File: config.mk
export PLATFORM = asap7
export DESIGN_NAME = io_port_responder
export DESIGN_NICKNAME = d
export VERILOG_FILES = /design/src/rtl/io_port_responder.sv
export SDC_FILE = /design/constraint.sdc
export NUM_CORES = 1
export LEC_CHECK = 0
export CAP_MARGIN = 20
export CORE_ASPECT_RATIO = 0.9
export CORE_MARGIN = 1.5
export CORE_UTILIZATION = 64
export CORNER = TC
export CTS_CLUSTER_DIAMETER = 40
export CTS_CLUSTER_SIZE = 40
export DETAILED_ROUTE_END_ITERATION = 6
export DONT_BUFFER_PORTS = 1
export PLACE_DENSITY = 0.82
export SLEW_MARGIN = 20
export SYNTH_ARGS = -nofsm -noshare
export SYNTH_HDL_FRONTEND = slang
export SYNTH_SLANG_ARGS = --single-unit
File: constraint.sdc
# times in ps, capacitances in fF
create_clock -name clock -period 580 [get_ports clock]
set_clock_uncertainty 15 [all_clocks]
set_input_delay 29 -clock clock [delete_from_list [all_inputs] [get_ports clock]]
set_output_delay 29 -clock clock [all_outputs]
set_load 0.5 [all_outputs]
File: src/rtl/io_port_responder.sv
// Device-side end of the core's 8-bit I/O port: core writes go into a TX FIFO,
// core reads come from an RX FIFO. Both FIFOs connect to external valid/ready streams.
module io_port_fifo #(
   parameter int DEPTH_LOG2 = 2
) (
   input  logic       clock,
   input  logic       reset,
   input  logic       push,
   input  logic       pop,
   input  logic [7:0] wdata,
   output logic [7:0] head_data,
   output logic       empty,
   output logic       full
);
   localparam int                   DEPTH    = 1 << DEPTH_LOG2;
   localparam logic [DEPTH_LOG2:0]  FULL_CNT = {1'b1, {DEPTH_LOG2{1'b0}}};

   logic [7:0]            mem [0:DEPTH-1];
   logic [DEPTH_LOG2-1:0] head, tail;
   logic [DEPTH_LOG2:0]   count;

   always_ff @(posedge clock) begin
      if (reset) begin
         head  <= '0;
         tail  <= '0;
         count <= '0;
      end else begin
         if (push) tail <= tail + 1'b1;
         if (pop)  head <= head + 1'b1;
         count <= count + {{DEPTH_LOG2{1'b0}}, push} - {{DEPTH_LOG2{1'b0}}, pop};
      end
   end

   // Storage is not reset; the empty gating below hides stale entries.
   always_ff @(posedge clock) begin
      if (push) mem[tail] <= wdata;
   end

   assign empty     = (count == '0);
   assign full      = (count == FULL_CNT);
   assign head_data = empty ? 8'h00 : mem[head];
endmodule

module io_port_responder #(
   parameter int DEPTH_LOG2  = 2,
   parameter bit STROBE_EDGE = 1'b1,
   parameter bit INT_ENABLE  = 1'b1
) (
   input  logic       clock,
   input  logic       reset,
   input  logic [7:0] io_wdata,
   input  logic       io_write,
   input  logic       io_read,
   output logic [7:0] io_rdata,
   output logic       int_req,
   output logic [7:0] tx_data,
   output logic       tx_valid,
   input  logic       tx_ready,
   input  logic [7:0] rx_data,
   input  logic       rx_valid,
   output logic       rx_ready,
   output logic       tx_overflow,
   output logic       rx_underflow,
   input  logic       flag_clear
);
   localparam int TX = 0;
   localparam int RX = 1;

   logic             io_write_q, io_read_q;
   logic             wr_op, rd_op;
   logic [1:0]       push, pop, empty, full;
   logic [1:0][7:0]  wdata, head;

   // History regs come out of reset high in edge mode so a strobe held across
   // reset release must drop before it can fire.
   always_ff @(posedge clock) begin
      if (reset) begin
         io_write_q <= STROBE_EDGE;
         io_read_q  <= STROBE_EDGE;
      end else begin
         io_write_q <= io_write;
         io_read_q  <= io_read;
      end
   end

   assign wr_op = io_write & (~io_write_q | ~STROBE_EDGE);
   assign rd_op = io_read  & (~io_read_q  | ~STROBE_EDGE);

   assign tx_valid  = ~empty[TX];
   assign pop[TX]   = tx_valid & tx_ready;
   assign push[TX]  = wr_op & (~full[TX] | pop[TX]);
   assign wdata[TX] = io_wdata;
   assign tx_data   = head[TX];

   assign rx_ready  = ~full[RX] | rd_op;
   assign push[RX]  = rx_valid & rx_ready;
   assign pop[RX]   = rd_op & ~empty[RX];
   assign wdata[RX] = rx_data;
   assign io_rdata  = head[RX];

   genvar g;
   for (g = 0; g < 2; g++) begin : g_fifo
      io_port_fifo #(.DEPTH_LOG2(DEPTH_LOG2)) u_fifo (
         .clock     (clock),
         .reset     (reset),
         .push      (push[g]),
         .pop       (pop[g]),
         .wdata     (wdata[g]),
         .head_data (head[g]),
         .empty     (empty[g]),
         .full      (full[g])
      );
   end

   always_ff @(posedge clock) begin
      if (reset) begin
         tx_overflow  <= 1'b0;
         rx_underflow <= 1'b0;
      end else begin
         tx_overflow  <= (wr_op & full[TX] & ~pop[TX]) | (tx_overflow  & ~flag_clear);
         rx_underflow <= (rd_op & empty[RX])           | (rx_underflow & ~flag_clear);
      end
   end

   // The RX count register already holds last cycle's next-count, so its
   // non-empty decode is the registered form of (rx_count_next != 0).
   assign int_req = INT_ENABLE & ~empty[RX];
endmodule

File: asap7_excerpts/config.mk
# From asap7/config.mk (excerpt)
# The design's config.mk overrides what is set with ?=.
export DONT_USE_CELLS          = *x1p*_ASAP7* *xp*_ASAP7*
export DONT_USE_CELLS          += SDF* ICG*
export PLACE_DENSITY ?= 0.60
export MIN_ROUTING_LAYER       ?= M2
export MIN_CLK_ROUTING_LAYER   ?= M4
export MAX_ROUTING_LAYER       ?= M7
File: asap7_excerpts/tech.lef
# From asap7/lef/asap7_tech_1x_201209.lef (excerpt)
LAYER M1
  TYPE ROUTING ;
  DIRECTION VERTICAL ;
  PITCH 0.036 ;
  WIDTH 0.018 ;
END M1
LAYER M2
  TYPE ROUTING ;
  DIRECTION HORIZONTAL ;
  WIDTH 0.018 ;
  PITCH 0.045 0.036 ;
END M2
LAYER M3
  TYPE ROUTING ;
  DIRECTION VERTICAL ;
  PITCH 0.036 ;
  WIDTH 0.018 ;
END M3
LAYER M4
  TYPE ROUTING ;
  DIRECTION HORIZONTAL ;
  PITCH 0.048 ;
  WIDTH 0.024 ;
END M4
LAYER M5
  TYPE ROUTING ;
  DIRECTION VERTICAL ;
  PITCH 0.048 ;
  WIDTH 0.024 ;
END M5
LAYER M6
  TYPE ROUTING ;
  DIRECTION HORIZONTAL ;
  PITCH 0.064 ;
  WIDTH 0.032 ;
END M6
LAYER M7
  TYPE ROUTING ;
  DIRECTION VERTICAL ;
  PITCH 0.064 ;
  WIDTH 0.032 ;
  TYPE ROUTING ;
  DIRECTION VERTICAL ;
END M7
# From asap7/lef/asap7sc7p5t_28_R_1x_220121a.lef (excerpt)
SITE asap7sc7p5t
  CLASS CORE ;
  SIZE 0.054 BY 0.270 ;
END asap7sc7p5t
File: asap7_excerpts/setRC.tcl
# From asap7/setRC.tcl (excerpt)
# Resistance in kohm and capacitance in fF, per um of wire. Final timing uses extracted values instead.
set_layer_rc -layer M2 -resistance 4.62311E-02 -capacitance 1.84542E-01
set_layer_rc -layer M3 -resistance 3.63251E-02 -capacitance 1.53955E-01
set_layer_rc -layer M4 -resistance 2.03083E-02 -capacitance 1.89434E-01
set_layer_rc -layer M5 -resistance 1.93005E-02 -capacitance 1.71593E-01
set_layer_rc -layer M6 -resistance 1.18619E-02 -capacitance 1.76146E-01
set_layer_rc -layer M7 -resistance 1.25311E-02 -capacitance 1.47030E-01
set_wire_rc -signal -resistance 3.23151E-02 -capacitance 1.73323E-01
set_wire_rc -clock -resistance 5.13971E-02 -capacitance 1.44549E-01
File: asap7_excerpts/cells.lib
/* Parts of the Liberty data used for synthesis and timing (excerpt, values as in the source).
   Cells: for some kinds of gate, the type with the most instances after synthesis (run 1). Some
   cells of the worst setup path after layout (run 1) are included. Some of that path's arcs have
   their delay table, in full. Units and nominal conditions, the same in each file, are given once.
   Other cells, attributes and tables are omitted. */
/* asap7/lib/NLDM/asap7sc7p5t_INVBUF_RVT_TT_nldm_220122.lib.gz */
library (asap7sc7p5t_INVBUF_RVT_TT_nldm_211120) {
  delay_model : table_lookup;
  capacitive_load_unit (1,ff);
  leakage_power_unit : "1pW";
  time_unit : "1ps";
  voltage_unit : "1V";
  input_threshold_pct_fall : 50;
  input_threshold_pct_rise : 50;
  nom_temperature : 25;
  nom_voltage : 0.7;
  output_threshold_pct_fall : 50;
  output_threshold_pct_rise : 50;
  slew_lower_threshold_pct_fall : 10;
  slew_lower_threshold_pct_rise : 10;
  slew_upper_threshold_pct_fall : 90;
  slew_upper_threshold_pct_rise : 90;
  operating_conditions (PVT_0P7V_25C) {
    process : 1;
    temperature : 25;
    voltage : 0.7;
  }
  cell (INVx1_ASAP7_75t_R) {
    area : 0.04374;
    leakage_power () {
      value : 51.1588;
    }
    pin (Y) {
      direction : output;
      function : "!A";
    }
    pin (A) {
      direction : input;
      capacitance : 0.619928;
    }
  }
}
/* asap7/lib/NLDM/asap7sc7p5t_SEQ_RVT_TT_nldm_220123.lib */
library (asap7sc7p5t_SEQ_RVT_TT_nldm_220123) {
  cell (DFFHQNx1_ASAP7_75t_R) {
    area : 0.2916;
    leakage_power () {
      value : 229.737;
    }
    pin (QN) {
      direction : output;
      function : "IQN";
    }
    pin (CLK) {
      direction : input;
      capacitance : 0.474736;
    }
    pin (D) {
      direction : input;
      capacitance : 0.558822;
    }
    ff (IQN,IQNN) {
      clocked_on : "CLK";
      next_state : "!D";
    }
  }
}
/* asap7/lib/NLDM/asap7sc7p5t_SIMPLE_RVT_TT_nldm_211120.lib.gz */
library (asap7sc7p5t_SIMPLE_RVT_TT_nldm_211120) {
  lu_table_template (delay_template_7x7_x1) {
    variable_1 : input_net_transition;
    variable_2 : total_output_net_capacitance;
  }
  cell (AND2x2_ASAP7_75t_R) {
    area : 0.08748;
    pin (Y) {
      direction : output;
      function : "(A * B)";
      timing () {
        related_pin : "B";
        timing_sense : positive_unate;
        timing_type : combinational;
        cell_fall (delay_template_7x7_x1) {
          index_1 ("5, 10, 20, 40, 80, 160, 320");
          index_2 ("1.44, 2.88, 5.76, 11.52, 23.04, 46.08, 92.16");
          values ( \
            "19.0076, 22.1021, 27.4, 37.0981, 55.9564, 93.4625, 168.359", \
            "20.6979, 23.8095, 29.1045, 38.8141, 57.6798, 95.1968, 170.106", \
            "24.3725, 27.4639, 32.7735, 42.4365, 61.305, 98.8263, 173.737", \
            "30.8326, 34.0313, 39.3245, 49.0644, 67.8802, 105.382, 180.273", \
            "39.9316, 43.3393, 48.9381, 58.8166, 77.7734, 115.191, 190.062", \
            "52.7046, 56.5145, 62.5248, 72.6568, 91.5942, 129.17, 203.843", \
            "70.514, 74.9035, 81.5415, 92.181, 111.274, 148.692, 223.792" \
          );
        }
      }
    }
    pin (A) {
      direction : input;
      capacitance : 0.483326;
    }
    pin (B) {
      direction : input;
      capacitance : 0.526322;
    }
  }
  cell (NAND2x1_ASAP7_75t_R) {
    area : 0.08748;
    leakage_power () {
      value : 91.2355;
    }
    pin (Y) {
      direction : output;
      function : "(!A) + (!B)";
    }
    pin (A) {
      direction : input;
      capacitance : 0.990183;
    }
    pin (B) {
      direction : input;
      capacitance : 0.990331;
    }
  }
  cell (NAND3x1_ASAP7_75t_R) {
    area : 0.16038;
    pin (Y) {
      direction : output;
      function : "(!A) + (!B) + (!C)";
      timing () {
        related_pin : "C";
        timing_sense : negative_unate;
        timing_type : combinational;
        cell_rise (delay_template_7x7_x1) {
          index_1 ("5, 10, 20, 40, 80, 160, 320");
          index_2 ("0.72, 1.44, 2.88, 5.76, 11.52, 23.04, 46.08");
          values ( \
            "14.3308, 17.3499, 23.2327, 34.827, 57.7719, 103.452, 194.66", \
            "15.9856, 19.0814, 24.9986, 36.5961, 59.5413, 105.156, 196.358", \
            "19.6811, 22.6392, 28.6298, 40.2917, 63.1723, 108.762, 199.952", \
            "26.6235, 30.1082, 36.1532, 47.869, 70.7125, 116.105, 207.285", \
            "36.7988, 41.532, 49.5741, 63.0494, 86.2338, 131.619, 222.094", \
            "51.4997, 57.6009, 69.02, 86.9376, 115.85, 161.586, 252.405", \
            "73.8388, 82.1923, 96.8506, 121.216, 160.537, 220.187, 313.753" \
          );
        }
      }
    }
    pin (A) {
      direction : input;
      capacitance : 1.29358;
    }
    pin (B) {
      direction : input;
      capacitance : 1.26033;
    }
    pin (C) {
      direction : input;
      capacitance : 1.208;
    }
  }
}
# Use of the excerpt's cells after synthesis (run 1)
[synth_cell_usage] lib_cell="DFFHQNx1" count=86 total_area_um2=25.078
[synth_cell_usage] lib_cell="INVx1" count=64 total_area_um2=2.799
[synth_cell_usage] lib_cell="NAND2x1" count=59 total_area_um2=5.161
[synth_cell_usage] lib_cell="AND2x2" count=15 total_area_um2=1.312
[synth_cell_usage] lib_cell="NAND3x1" count=4 total_area_um2=0.642
[synth_cell_usage] lib_cell="other types (26)" count=233 total_area_um2=23.445
[synth_cell_usage] lib_cell="all cells" count=461 total_area_um2=58.437

# Cell delays on the worst setup path of the routed design (run 1)
# Loads are pin plus wire capacitance. Wire resistance can move a delay away from a plain table lookup.
[layout_launch] kind="register -> register" launch_clock_arrival_ps=65.8
[layout_arcs] lib_cell="DFFHQNx1" arc="CLK -> QN" edges="rise -> fall" wire_delay_in_ps=0.0 in_slew_ps=39.7 load_cap_fF=5.29 arc_delay_ps=79.8
[layout_arcs] lib_cell="NAND3x1" arc="C -> Y" edges="fall -> rise" wire_delay_in_ps=0.3 in_slew_ps=52.1 load_cap_fF=10.81 arc_delay_ps=71.2
[layout_arcs] lib_cell="AO221x2" arc="A2 -> Y" edges="rise -> rise" wire_delay_in_ps=1.0 in_slew_ps=114.7 load_cap_fF=1.90 arc_delay_ps=54.1
[layout_arcs] lib_cell="NAND2x1" arc="A -> Y" edges="rise -> fall" wire_delay_in_ps=0.1 in_slew_ps=18.9 load_cap_fF=1.52 arc_delay_ps=13.1
[layout_arcs] lib_cell="AND2x2" arc="B -> Y" edges="fall -> fall" wire_delay_in_ps=0.1 in_slew_ps=23.1 load_cap_fF=1.58 arc_delay_ps=25.6
[layout_arcs] lib_cell="FAx1" arc="CI -> CON" edges="fall -> rise" wire_delay_in_ps=0.1 in_slew_ps=10.5 load_cap_fF=1.23 arc_delay_ps=24.3
[layout_arcs] lib_cell="XNOR2x2" arc="B -> Y" edges="rise -> fall" wire_delay_in_ps=0.1 in_slew_ps=46.5 load_cap_fF=1.03 arc_delay_ps=42.0
[layout_arcs] lib_cell="XNOR2x2" arc="B -> Y" edges="fall -> rise" wire_delay_in_ps=0.1 in_slew_ps=11.1 load_cap_fF=0.66 arc_delay_ps=28.3
[layout_arcs] lib_cell="AND2x2" arc="B -> Y" edges="rise -> rise" wire_delay_in_ps=0.1 in_slew_ps=9.9 load_cap_fF=0.74 arc_delay_ps=19.2
[layout_path_end] t_arrival_ps=425.4 required_time_ps=623.9 setup_slack_ps=198.5

==> results.sh, run 1 <==
export IMPL_status="finished clean"
export IMPL_synth_compound_area_share_pct=22.8
export IMPL_cts_path_max_buffers=2
export IMPL_syn_avg_cell_area_um2=0.127
export IMPL_vias=4306
export IMPL_grtUsageTotal_pct=8.87
export IMPL_hold_viol=0
export IMPL_period_minus_slack_ps=381
export IMPL_io_pins=44
export IMPL_dieArea_um2=158
export IMPL_tightest_slew_ps=207
export IMPL_critPathMaxStageDelay_ps=80
export IMPL_tns_ps=0
export IMPL_cts_tree="done"
export IMPL_die_width_um=13.1
export IMPL_mostFrequentLayoutCells="BUFx2 (108), DFFHQNx1 (86), INVx1 (64), NAND2x1 (59), AND3x1 (53)"
export IMPL_initial_core_util_pct=65.3
export IMPL_power_density_nw_per_um2=7890
export IMPL_top_usage_layer="M2"
export IMPL_synth_fa_ha_area_share_pct=0.349
export IMPL_max_slew_margin_pct=35.3
export IMPL_htree_num_levels=3
export IMPL_gp_congestion=0.521
export IMPL_synth_area_um2=58.4
export IMPL_synthSimpleGateAreaFrac_pct=24.9
export IMPL_rows=33
export IMPL_crit_fanout=13
export IMPL_port_buffers=0
export IMPL_total_power_w=0.000536
export IMPL_stdcell_area_um2=68.0
export IMPL_path_class="flip-flop to flip-flop"
export IMPL_synthArstFlopShare_pct=0
export IMPL_ys_seq_elements=86
export IMPL_dpl_instance_area_um2=59.4
export IMPL_grt_max_degree=31
export IMPL_routed_wl_um=1120
export IMPL_grt_pass1_vias=4022
export IMPL_arrival_ps=425
export IMPL_synth_comb_area_leader="simple AND/OR/NAND/NOR gates"
export IMPL_post_route_period_util_pct=65.8
export IMPL_cts_sinks=86
export IMPL_cp_slowest_cell="DFFHQNx1"
export IMPL_synth_distinct_cells=31
export IMPL_setup_viol_count_final=0
export IMPL_grt_use_m4_pct=2.73
export IMPL_min_path_type="input port to flip-flop"
export IMPL_worstPathRequired_ps=624
export IMPL_grtUsagem2_pct=20.9
export IMPL_dr_pass1_iters=6
export IMPL_antenna_cells=0
export IMPL_area_growth_pct=16.3
export IMPL_postCtsSetupBuffers=0
export IMPL_dpl_hpwl_um=715
export IMPL_startpoint_type="flip-flop"
export IMPL_avgRoutedWirePerCell_um=1.80
export IMPL_fmax_mhz=2620
export IMPL_maxCapViolCount=0
export IMPL_clkTransAtPathRegs_ps=40
export IMPL_cts_made_buffers=9
export IMPL_drc=0
export IMPL_final_nets=578
export IMPL_critPathBufInv=0
export IMPL_nFillCells=431
export IMPL_drive_gt1_share_pct=39.0
export IMPL_final_common_cell="BUFx2"
export IMPL_synth_main_ff_cell="DFFHQNx1"
export IMPL_leakage_nw=59.6
export IMPL_die_h_um=12.1
export IMPL_clk_latency_ps=68
export IMPL_synth_xor_xnor_area_share_pct=1.65
export IMPL_yosys_warnings=1
export IMPL_grt_setup_unrepaired="false"
export IMPL_coreArea_um2=89.5
export IMPL_grt_overflow_total=0
export IMPL_synth_fp_nets=485
export IMPL_synthCells=461
export IMPL_clockRootBuffer="BUFx2"
export IMPL_grt_first_pass_wirelength_um=1850
export IMPL_crit_family="simple AND/OR/NAND/NOR gates"
export IMPL_vias_per_cell=6.91
export IMPL_endpoint_kind="flip-flop"
export IMPL_slew_viol_final=0
export IMPL_ys_seq_area_share_pct=42.9
export IMPL_postRouteAntennaNets=0
export IMPL_initialDrtViolationCount=61
export IMPL_peakVddDrop_mv=2.88
export IMPL_path_cells="NAND3x1, AO221x2, NAND2x1, AND2x2, FAx1, XNOR2x2, XNOR2x2, AND2x2"
export IMPL_use_m3_pct=17.7
path summary, 6_finish.rpt:
path | start | to | slack [ps] | cells past startpoint
worst max register to register | g_fifo[0].u_fifo.count[1]$_SDFF_PP0_ | g_fifo[0].u_fifo.count[2]$_SDFF_PP0_ | 199 | 8
worst min-delay path | rx_data[2] | g_fifo[1].u_fifo.mem[3][2]$_DFFE_PP_ | 4 | 4
worst max-delay path | g_fifo[0].u_fifo.count[1]$_SDFF_PP0_ | g_fifo[0].u_fifo.count[2]$_SDFF_PP0_ | 199 | 8
worst min register to register | g_fifo[1].u_fifo.mem[3][4]$_DFFE_PP_ | g_fifo[1].u_fifo.mem[3][4]$_DFFE_PP_ | 49 | 2
area by class of cell:
| class | count | area [um^2] | area share, % |
|---|---|---|---|
| flip-flops and latches | 86 | 25.1 | 36.9 |
| well taps | 66 | 1.92 | 2.83 |
| inverters | 64 | 2.80 | 4.12 |
| repair buffers | 102 | 7.73 | 11.4 |
| multi-input cells | 291 | 29.0 | 42.7 |
| clock buffers | 11 | 1.17 | 1.72 |
| clock inverters | 3 | 0.219 | 0.322 |
power by group:
group | switching (W) | leakage (nW) | internal, W
Clock | 0.0000576 | 1.63 | 0.0000365
Sequential | 0.0000265 | 19.3 | 0.000237
Combinational | 0.0000754 | 38.7 | 0.000103
state kept, by name (all words and copies together), names as in the netlist, named ones only:
| register | flops |
|---|---|
| g_fifo.u_fifo.mem | 64 |
| io_write_q | 1 |
| g_fifo.u_fifo.head | 4 |
| rx_underflow | 1 |
| io_read_q | 1 |
| tx_overflow | 1 |
| g_fifo.u_fifo.tail | 4 |
| g_fifo.u_fifo.count | 6 |
through the flow:
step | hold slack, ps | worst slack, ps | instances | utilization (%)
after detailed placement | 11.1 | 198 | 511 | 66.4
after global routing | 1.42 | 188 | 623 | 75.9
after global placement | 10.8 | 208 | 507 | 65.8
final | 4.05 | 199 | 623 | 75.9
after floorplan | 24.7 | 258 | 461 | -
after CTS | 0.419 | 199 | 622 | 75.9
cell families (layout without fill, tap and decap cells):
| logic type | after synthesis | count (layout) |
|---|---|---|
| AO/OA/AOI/OAI | 127 | 127 |
| XOR/XNOR | 6 | 6 |
| adder cells (fa/ha/maj) | 1 | 1 |
| buffers and inverters | 84 | 180 |
| flip-flops | 86 | 86 |
| AND/OR/NAND/NOR | 157 | 157 |
synthesized netlist by cell type, types with 2 or more instances:
library cell | number | share of area [%]
OR2x2 | 3 | 0.45
NOR2x1 | 4 | 0.60
OR3x1 | 2 | 0.30
AND4x1 | 7 | 1.2
OA21x2 | 36 | 6.3
XNOR2x2 | 6 | 1.6
AND3x1 | 53 | 7.9
NOR3x1 | 2 | 0.55
BUFx3 | 4 | 0.60
AO21x1 | 50 | 7.5
AND2x2 | 15 | 2.2
NAND2x1 | 59 | 8.8
AOI211x1 | 2 | 0.60
BUFx2 | 16 | 2.0
OR4x1 | 4 | 0.70
INVx1 | 64 | 4.8
NAND3x1 | 4 | 1.1
OA211x2 | 32 | 6.4
DFFHQNx1 | 86 | 43
repair_timing:
action / CTS / global route
resized for setup: 0 / 0
hold buffers: 97 / 1
hold endpoints to repair: 80 / 1
setup endpoints to repair: 0 / 0
worst min-delay path, stage by stage:
cell and delay [ps]:
BUFx2 15, BUFx2 17, BUFx2 21, OA21x2 24
metal layers:
metal  share of wire (%)  vias to the layer above  routed length [um]
M7                     0                        -                   0
M6                     0                        0                   0
M5                   2.9                        0                  32
M4                   9.9                       36                 111
M3                    49                      255                 553
M2                    38                     2279                 422
M1                     -                     1736                   -
(Power assumes the default switching activity.)
==> run 2, diff against run 1 <==
--- a/config.mk
+++ b/config.mk
@@ -8,13 +8,13 @@
 export CAP_MARGIN = 20
 export CORE_ASPECT_RATIO = 0.9
 export CORE_MARGIN = 1.5
-export CORE_UTILIZATION = 64
+export CORE_UTILIZATION = 57
 export CORNER = TC
 export CTS_CLUSTER_DIAMETER = 40
 export CTS_CLUSTER_SIZE = 40
 export DETAILED_ROUTE_END_ITERATION = 6
 export DONT_BUFFER_PORTS = 1
-export PLACE_DENSITY = 0.82
+export PLACE_DENSITY = 0.78
 export SLEW_MARGIN = 20
 export SYNTH_ARGS = -nofsm -noshare
 export SYNTH_HDL_FRONTEND = slang
==> constraint.sdc (replaced) <==
# times in ps, capacitances in fF
create_clock -name clock -period 320 [get_ports clock]
set_clock_uncertainty 15 [all_clocks]
set_input_delay 16 -clock clock [delete_from_list [all_inputs] [get_ports clock]]
set_output_delay 16 -clock clock [all_outputs]
set_load 0.5 [all_outputs]
==> run 2 against run 1 <==
  * Count of clock-buffer cells in the layout is the same
  * Sequential share of layout area shrank 0.78 points
  * Total power rose by 93%
  * Non-clock buffer count grew 8
  * Critical path type unchanged
  * Largest cell class unchanged
==> results.sh, run 2 (synthesis gave the netlist of run 1 again) <==
export IMPL_coreArea_um2=101
export IMPL_placedCellCount=528
export IMPL_final_nets=586
export IMPL_peakVddDrop_mv=7.53
export IMPL_antenna_cells=0
export IMPL_power_switching_w=0.000305
export IMPL_power_density_nw_per_um2=14900
export IMPL_worstPathRequired_ps=357
export IMPL_avgRoutedWirePerCell_um=1.68
export IMPL_multi_input_area_um2=29.2
export IMPL_status="finished clean"
export IMPL_hold_viol=0
export IMPL_cts_path_max_buffers=2
export IMPL_cts_tree="done"
export IMPL_min_path_type="input port to flip-flop"
export IMPL_path_class="flip-flop to flip-flop"
export IMPL_die_width_um=13.7
export IMPL_setup_viol_count_final=0
export IMPL_clkPwrFrac_pct=20.6
export IMPL_post_route_period_util_pct=97.5
export IMPL_cp_slowest_cell="DFFHQNx1"
export IMPL_port_buffers=0
export IMPL_io_pins=44
export IMPL_clkTransAtPathRegs_ps=30
export IMPL_initial_core_util_pct=58.1
export IMPL_intPower_w=0.000731
export IMPL_fin_util_pct=69.1
export IMPL_power_frac_seq_pct=45.7
export IMPL_top_register="g_fifo.u_fifo.mem"
export IMPL_vias=4280
export IMPL_critPathMaxStageDelay_ps=69
export IMPL_area_growth_pct=18.8
export IMPL_top_regs="g_fifo.u_fifo.mem x64, g_fifo.u_fifo.count x6"
export IMPL_p_sw_share_pct=29.4
export IMPL_vias_per_cell=6.72
export IMPL_drive_gt1_share_pct=40.2
export IMPL_final_cells=637
export IMPL_p_comb_share_pct=33.7
export IMPL_fmax_mhz=3210
export IMPL_initialDrtViolationCount=75
export IMPL_tns_ps=0
export IMPL_endpoint_kind="flip-flop"
export IMPL_crit_fanout=4
export IMPL_grt_first_pass_wirelength_um=1770
export IMPL_routed_wl_um=1070
export IMPL_grt_pass1_vias=4039
export IMPL_wl_m4_um=98
export IMPL_seqCellArea_um2=25.1
export IMPL_route_top_layer_used="M5"
export IMPL_tightest_slew_ps=124
export IMPL_arrival_ps=349
export IMPL_dieArea_um2=172
export IMPL_post_place_ws_ps=7.47
export IMPL_clk_latency_ps=64
export IMPL_hold_worst_slack_ps=2.87
export IMPL_postRouteAntennaNets=0
export IMPL_die_h_um=12.6
export IMPL_period_minus_slack_ps=312
export IMPL_wl_m2_um=428
export IMPL_final_common_cell="BUFx2"
export IMPL_rows=35
export IMPL_grt_max_degree=33
export IMPL_setup_ws_ps=8.10
export IMPL_grtUsageTotal_pct=7.62
export IMPL_postCtsSetupBuffers=0
export IMPL_cts_made_buffers=9
export IMPL_path_cells="NAND3x1, AO221x2, NAND2x1, AND2x2, FAx1, XNOR2x2, XNOR2x2, AND2x2"
export IMPL_slew_viol_final=0
export IMPL_cts_sinks=86
export IMPL_dr_pass1_iters=3
export IMPL_grt_overflow_total=0
export IMPL_gp_congestion=0.511
export IMPL_dpl_hpwl_um=710
export IMPL_grt_setup_unrepaired="true"
export IMPL_drc=0
export IMPL_largest_reg_flops=64
export IMPL_htree_num_levels=3
export IMPL_startpoint_type="flip-flop"
export IMPL_max_slew_margin_pct=61.4
export IMPL_leakage_nw=61.5
export IMPL_nFillCells=490
export IMPL_mostFrequentLayoutCells="BUFx2 (93), DFFHQNx1 (86), INVx1 (64), NAND2x1 (59), AND3x1 (53)"
export IMPL_clockRootBuffer="BUFx4"
export IMPL_maxCapViolCount=0
export IMPL_m3WireLength_um=518
run 2: changes by cell type in the layout (fill, tap and decap cells not counted), sizes merged:
cell  previous run  this run
BUF            113       121
INV             67        69
run 2: worst paths after layout:
check / slack [ps] / depth (start not counted) / startpoint / endpoint
setup reg to reg: 8 / 8 / g_fifo[0].u_fifo.count[0]$_SDFF_PP0_ / g_fifo[0].u_fifo.count[2]$_SDFF_PP0_
hold reg to reg: 50 / 2 / g_fifo[1].u_fifo.mem[3][0]$_DFFE_PP_ / g_fifo[1].u_fifo.mem[3][0]$_DFFE_PP_
setup / recovery: 8 / 8 / g_fifo[0].u_fifo.count[0]$_SDFF_PP0_ / g_fifo[0].u_fifo.count[2]$_SDFF_PP0_
hold / removal: 3 / 5 / io_wdata[5] / g_fifo[0].u_fifo.mem[2][5]$_DFFE_PP_
run 2: worst max-delay path: cells and delay by family (launching register included):
kind                     cells  cell delay, ps
XOR/XNOR                     2              68
flip-flops                   1              69
AND/OR/NAND/NOR              4              85
AO/OA/AOI/OAI                1              39
adder cells (fa/ha/maj)      1              23
run 2: cell type report:
class	instances	share of cell area [%]
clock buffer	11	2.12
clock inverter	5	0.672
inverter	64	4.03
multi-input combinational	291	42.0
sequential	86	36.1
tap	70	2.94
timing repair buffer	110	12.1
run 2: power by group through the flow:
stage	registers [W]	logic (W)	clock network [W]
after floorplan	0.000486	0.000260	0
after global placement	0.000487	0.000300	0
after detailed placement	0.000488	0.000303	0
after CTS	0.000474	0.000348	0.000216
after global routing	0.000477	0.000368	0.000224
final	0.000474	0.000349	0.000213
run 2: through the flow:
| stage | power (W) | instance area, um^2 |
|---|---|---|
| finish | 0.00104 | 69.4 |
| global route | 0.00107 | 69.4 |
| CTS | 0.00104 | 69.3 |
| detailed placement | 0.000792 | 60.6 |
| global placement | 0.000787 | 60.6 |
| floorplan | 0.000746 | 58.4 |
run 2: timing repair:
| action | 4_1_cts | 5_1_grt |
|---|---|---|
| hold buffers | 93 | 0 |
| resized for setup | 0 | 1 |
| setup endpoints to repair | 0 | 1 |
| endpoints found under the hold margin | 86 | 0 |
run 2: metal layers:
layer  vias to the layer above  track usage (%)
M7                           -                0
M6                           0                0
M5                           0             1.58
M4                          28             2.86
M3                         236             15.4
M2                        2263             17.2
M1                        1753                -
==> run 3, diff against run 2 <==
--- a/config.mk
+++ b/config.mk
@@ -6,7 +6,7 @@
 export NUM_CORES = 1
 export LEC_CHECK = 0
 export CAP_MARGIN = 20
-export CORE_ASPECT_RATIO = 0.9
+export CORE_ASPECT_RATIO = 0.5
 export CORE_MARGIN = 1.5
 export CORE_UTILIZATION = 57
 export CORNER = TC
@@ -18,4 +18,6 @@
 export SLEW_MARGIN = 20
 export SYNTH_ARGS = -nofsm -noshare
 export SYNTH_HDL_FRONTEND = slang
+export SYNTH_HIERARCHICAL = 1
+export SYNTH_MINIMUM_KEEP_SIZE = 0
 export SYNTH_SLANG_ARGS = --single-unit
==> run 3 against run 2 <==
  * The run now ends with negative setup slack unresolved
  * Largest power group unchanged
  * Sequential share of layout area fell by 0.17 points
  * Largest cell class unchanged
  * Sequential cell count did not move
  * Critical path type unchanged
  * Highest routed layer unchanged
  * Critical path depth rose by 2
  * Global-route usage rose by 0.28 points
==> results.sh, run 3 <==
export IMPL_clockRootBuffer="BUFx4"
export IMPL_die_width_um=17.3
export IMPL_setup_viol_count_final=1
export IMPL_gp_congestion=0.560
export IMPL_hold_viol=0
export IMPL_slew_viol_final=0
export IMPL_power_frac_seq_pct=44.9
export IMPL_synth_most_common_cell="DFFHQNx1"
export IMPL_maxCapViolCount=0
export IMPL_grtUsageTotal_pct=7.89
export IMPL_grt_first_pass_wirelength_um=1800
export IMPL_mostFrequentLayoutCells="BUFx2 (92), DFFHQNx1 (84), INVx1 (65), OA21x2 (48), NAND2x1 (35)"
export IMPL_htree_num_levels=3
export IMPL_synth_area_um2=58.4
export IMPL_cts_made_buffers=9
export IMPL_max_slew_margin_pct=65.9
export IMPL_clkPwrFrac_pct=14.1
export IMPL_ys_top_cells_by_area="DFFHQNx1 (43%), OA21x2 (8.4%), OA211x2 (6.4%)"
export IMPL_min_path_cells=4
export IMPL_vias=4363
export IMPL_r2r_setup_slack_ps=-11
export IMPL_synthArstFlopShare_pct=0
export IMPL_intPower_w=0.000887
export IMPL_ff2ff_path_depth=10
export IMPL_min_path_type="input port to flip-flop"
export IMPL_fmax_mhz=3020
export IMPL_clkTransAtPathRegs_ps=24
export IMPL_p_sw_share_pct=30.8
export IMPL_cts_sinks=86
export IMPL_drc=0
export IMPL_postRouteAntennaNets=0
export IMPL_p_comb_share_pct=41.0
export IMPL_grt_overflow_total=0
export IMPL_cts_tree="done"
export IMPL_coreArea_um2=100
export IMPL_top_register="g_fifo.u_fifo/mem"
export IMPL_grt_setup_unrepaired="true"
export IMPL_final_nets=593
export IMPL_synth_commonest_cells="DFFHQNx1 (86), INVx1 (67), OA21x2 (48)"
export IMPL_placedCellCount=515
export IMPL_dpl_hpwl_um=699
export IMPL_synth_main_ff_cell="DFFHQNx1"
export IMPL_drive_gt1_share_pct=47.0
export IMPL_violations="negative setup slack"
export IMPL_vias_per_cell=6.99
export IMPL_synthCells=455
export IMPL_total_power_w=0.00128
export IMPL_avgRoutedWirePerCell_um=1.84
export IMPL_clk_latency_ps=63
export IMPL_ys_seq_elements=86
export IMPL_antenna_cells=0
export IMPL_initial_core_util_pct=58.3
export IMPL_peakVddDrop_mv=4.57
export IMPL_arrival_ps=370
export IMPL_dr_pass1_iters=4
export IMPL_top_regs="g_fifo.u_fifo/mem x64, g_fifo.u_fifo/count x6"
export IMPL_grt_max_degree=33
export IMPL_final_common_cell="BUFx2"
export IMPL_synth_top_area_share_pct=43.0
export IMPL_grt_pass1_vias=3949
export IMPL_status="finished, violations left"
export IMPL_leakage_nw=63.0
export IMPL_dieArea_um2=176
export IMPL_ys_seq_area_share_pct=43.0
export IMPL_initialDrtViolationCount=75
export IMPL_rows=26
export IMPL_synth_distinct_cells=28
export IMPL_io_pins=44
export IMPL_area_growth_pct=19.6
export IMPL_crit_fanout=3
export IMPL_power_switching_w=0.000394
export IMPL_yosysTopAreaCell="DFFHQNx1"
export IMPL_port_buffers=0
export IMPL_rr_endpoint="g_fifo[0].u_fifo/count[2]$_SDFF_PP0_"
export IMPL_die_h_um=10.2
export IMPL_routed_wl_um=1150
export IMPL_worstPathRequired_ps=359
export IMPL_tightest_slew_ps=109
export IMPL_nFillCells=501
export IMPL_period_minus_slack_ps=331
export IMPL_fin_util_pct=69.8
export IMPL_endpoint_kind="flip-flop"
export IMPL_synth_fp_nets=480
export IMPL_syn_avg_cell_area_um2=0.128
export IMPL_post_place_ws_ps=-12.7
export IMPL_yosys_warnings=34
export IMPL_largest_reg_flops=64
export IMPL_post_route_period_util_pct=104
export IMPL_path_class="flip-flop to flip-flop"
export IMPL_final_cells=624
export IMPL_setup_ws_ps=-11.2
export IMPL_cts_path_max_buffers=2
export IMPL_startpoint_type="flip-flop"
export IMPL_power_density_nw_per_um2=18400
export IMPL_r2r_start="g_fifo[0].u_fifo/count[1]$_SDFF_PP0_"
export IMPL_hold_start="tx_ready"
-- run 3: what timing repair did --
action	in CTS	in global routing
setup buffers	0	2
hold buffers	91	0
pin swaps	2	1
cloned	0	1
setup endpoints to repair	11	32
endpoints found under the hold margin	86	0
gates resized for setup	2	8
-- run 3: kinds of logic after synthesis --
logic type	share of synthesized area, %
flip-flops	43.0
AND/OR/NAND/NOR	22.3
buffers and inverters	9.47
adder cells (fa/ha/maj)	0.699
AO/OA/AOI/OAI	21.8
XOR/XNOR	2.75
-- run 3: layer usage --
layer  track usage (%)  vias up  wire length, um
M2                17.1     2286              430
M7                   0        -                0
M4                2.23       51              119
M5                2.51        0               44
M3                16.4      279              553
M6                   0        0                0
M1                   -     1747                -
-- run 3: power by group through the flow --
stage                     registers (W)  clock network [W]  logic (W)
after global routing           0.000581           0.000191   0.000548
after CTS                      0.000574           0.000183   0.000518
after floorplan                0.000585                  0   0.000416
after global placement         0.000588                  0   0.000489
after detailed placement       0.000589                  0   0.000492
final                          0.000575           0.000181   0.000525
-- run 3: critical path, cell delays in order (launching register included) --
cell      delay [ps]
DFFHQNx2          72
NAND3x2           26
INVx2             13
INVx4              9
AND2x4            19
XNOR2x2           36
AND2x4            21
FAx1              22
XNOR2x2           41
XNOR2x2           28
AND2x2            19
-- run 3: worst max path at each step --
stage / from / endpoint / slack [ps] / cells past startpoint
2_1_floorplan: g_fifo[0].u_fifo/count[0]$_SDFF_PP0_ / g_fifo[0].u_fifo/count[2]$_SDFF_PP0_ / -38 / 11
3_3_place_gp: g_fifo[0].u_fifo/count[1]$_SDFF_PP0_ / g_fifo[0].u_fifo/count[2]$_SDFF_PP0_ / -8 / 10
3_5_place_dp: g_fifo[0].u_fifo/count[1]$_SDFF_PP0_ / g_fifo[0].u_fifo/count[2]$_SDFF_PP0_ / -13 / 10
4_1_cts: g_fifo[0].u_fifo/count[2]$_SDFF_PP0_ / g_fifo[0].u_fifo/count[2]$_SDFF_PP0_ / -11 / 10
5_1_grt: g_fifo[0].u_fifo/count[1]$_SDFF_PP0_ / g_fifo[0].u_fifo/count[2]$_SDFF_PP0_ / -15 / 10
6_report: g_fifo[0].u_fifo/count[1]$_SDFF_PP0_ / g_fifo[0].u_fifo/count[2]$_SDFF_PP0_ / -11 / 10
-- run 3: stage by stage --
step / area (um^2) / hold WS [ps] / setup TNS [ps]
after floorplan: 59.1 / -6.04 / -61.9
after global placement: 60.9 / -4.89 / -31.6
after detailed placement: 60.9 / -4.74 / -46.1
after CTS: 69.2 / 0.204 / -10.9
after global routing: 69.8 / -0.166 / -19.3
final: 69.8 / 2.60 / -11.2
-- run 3: area by class of cell --
cell class	instances	area, um^2	share of cell area (%)
multi-input combinational	276	28.7	41.1
sequential	86	25.1	36.0
timing repair buffer	124	9.78	14.0
inverter	71	3.22	4.61
tap	52	1.52	2.17
clock buffer	12	1.31	1.88
clock inverter	3	0.219	0.313
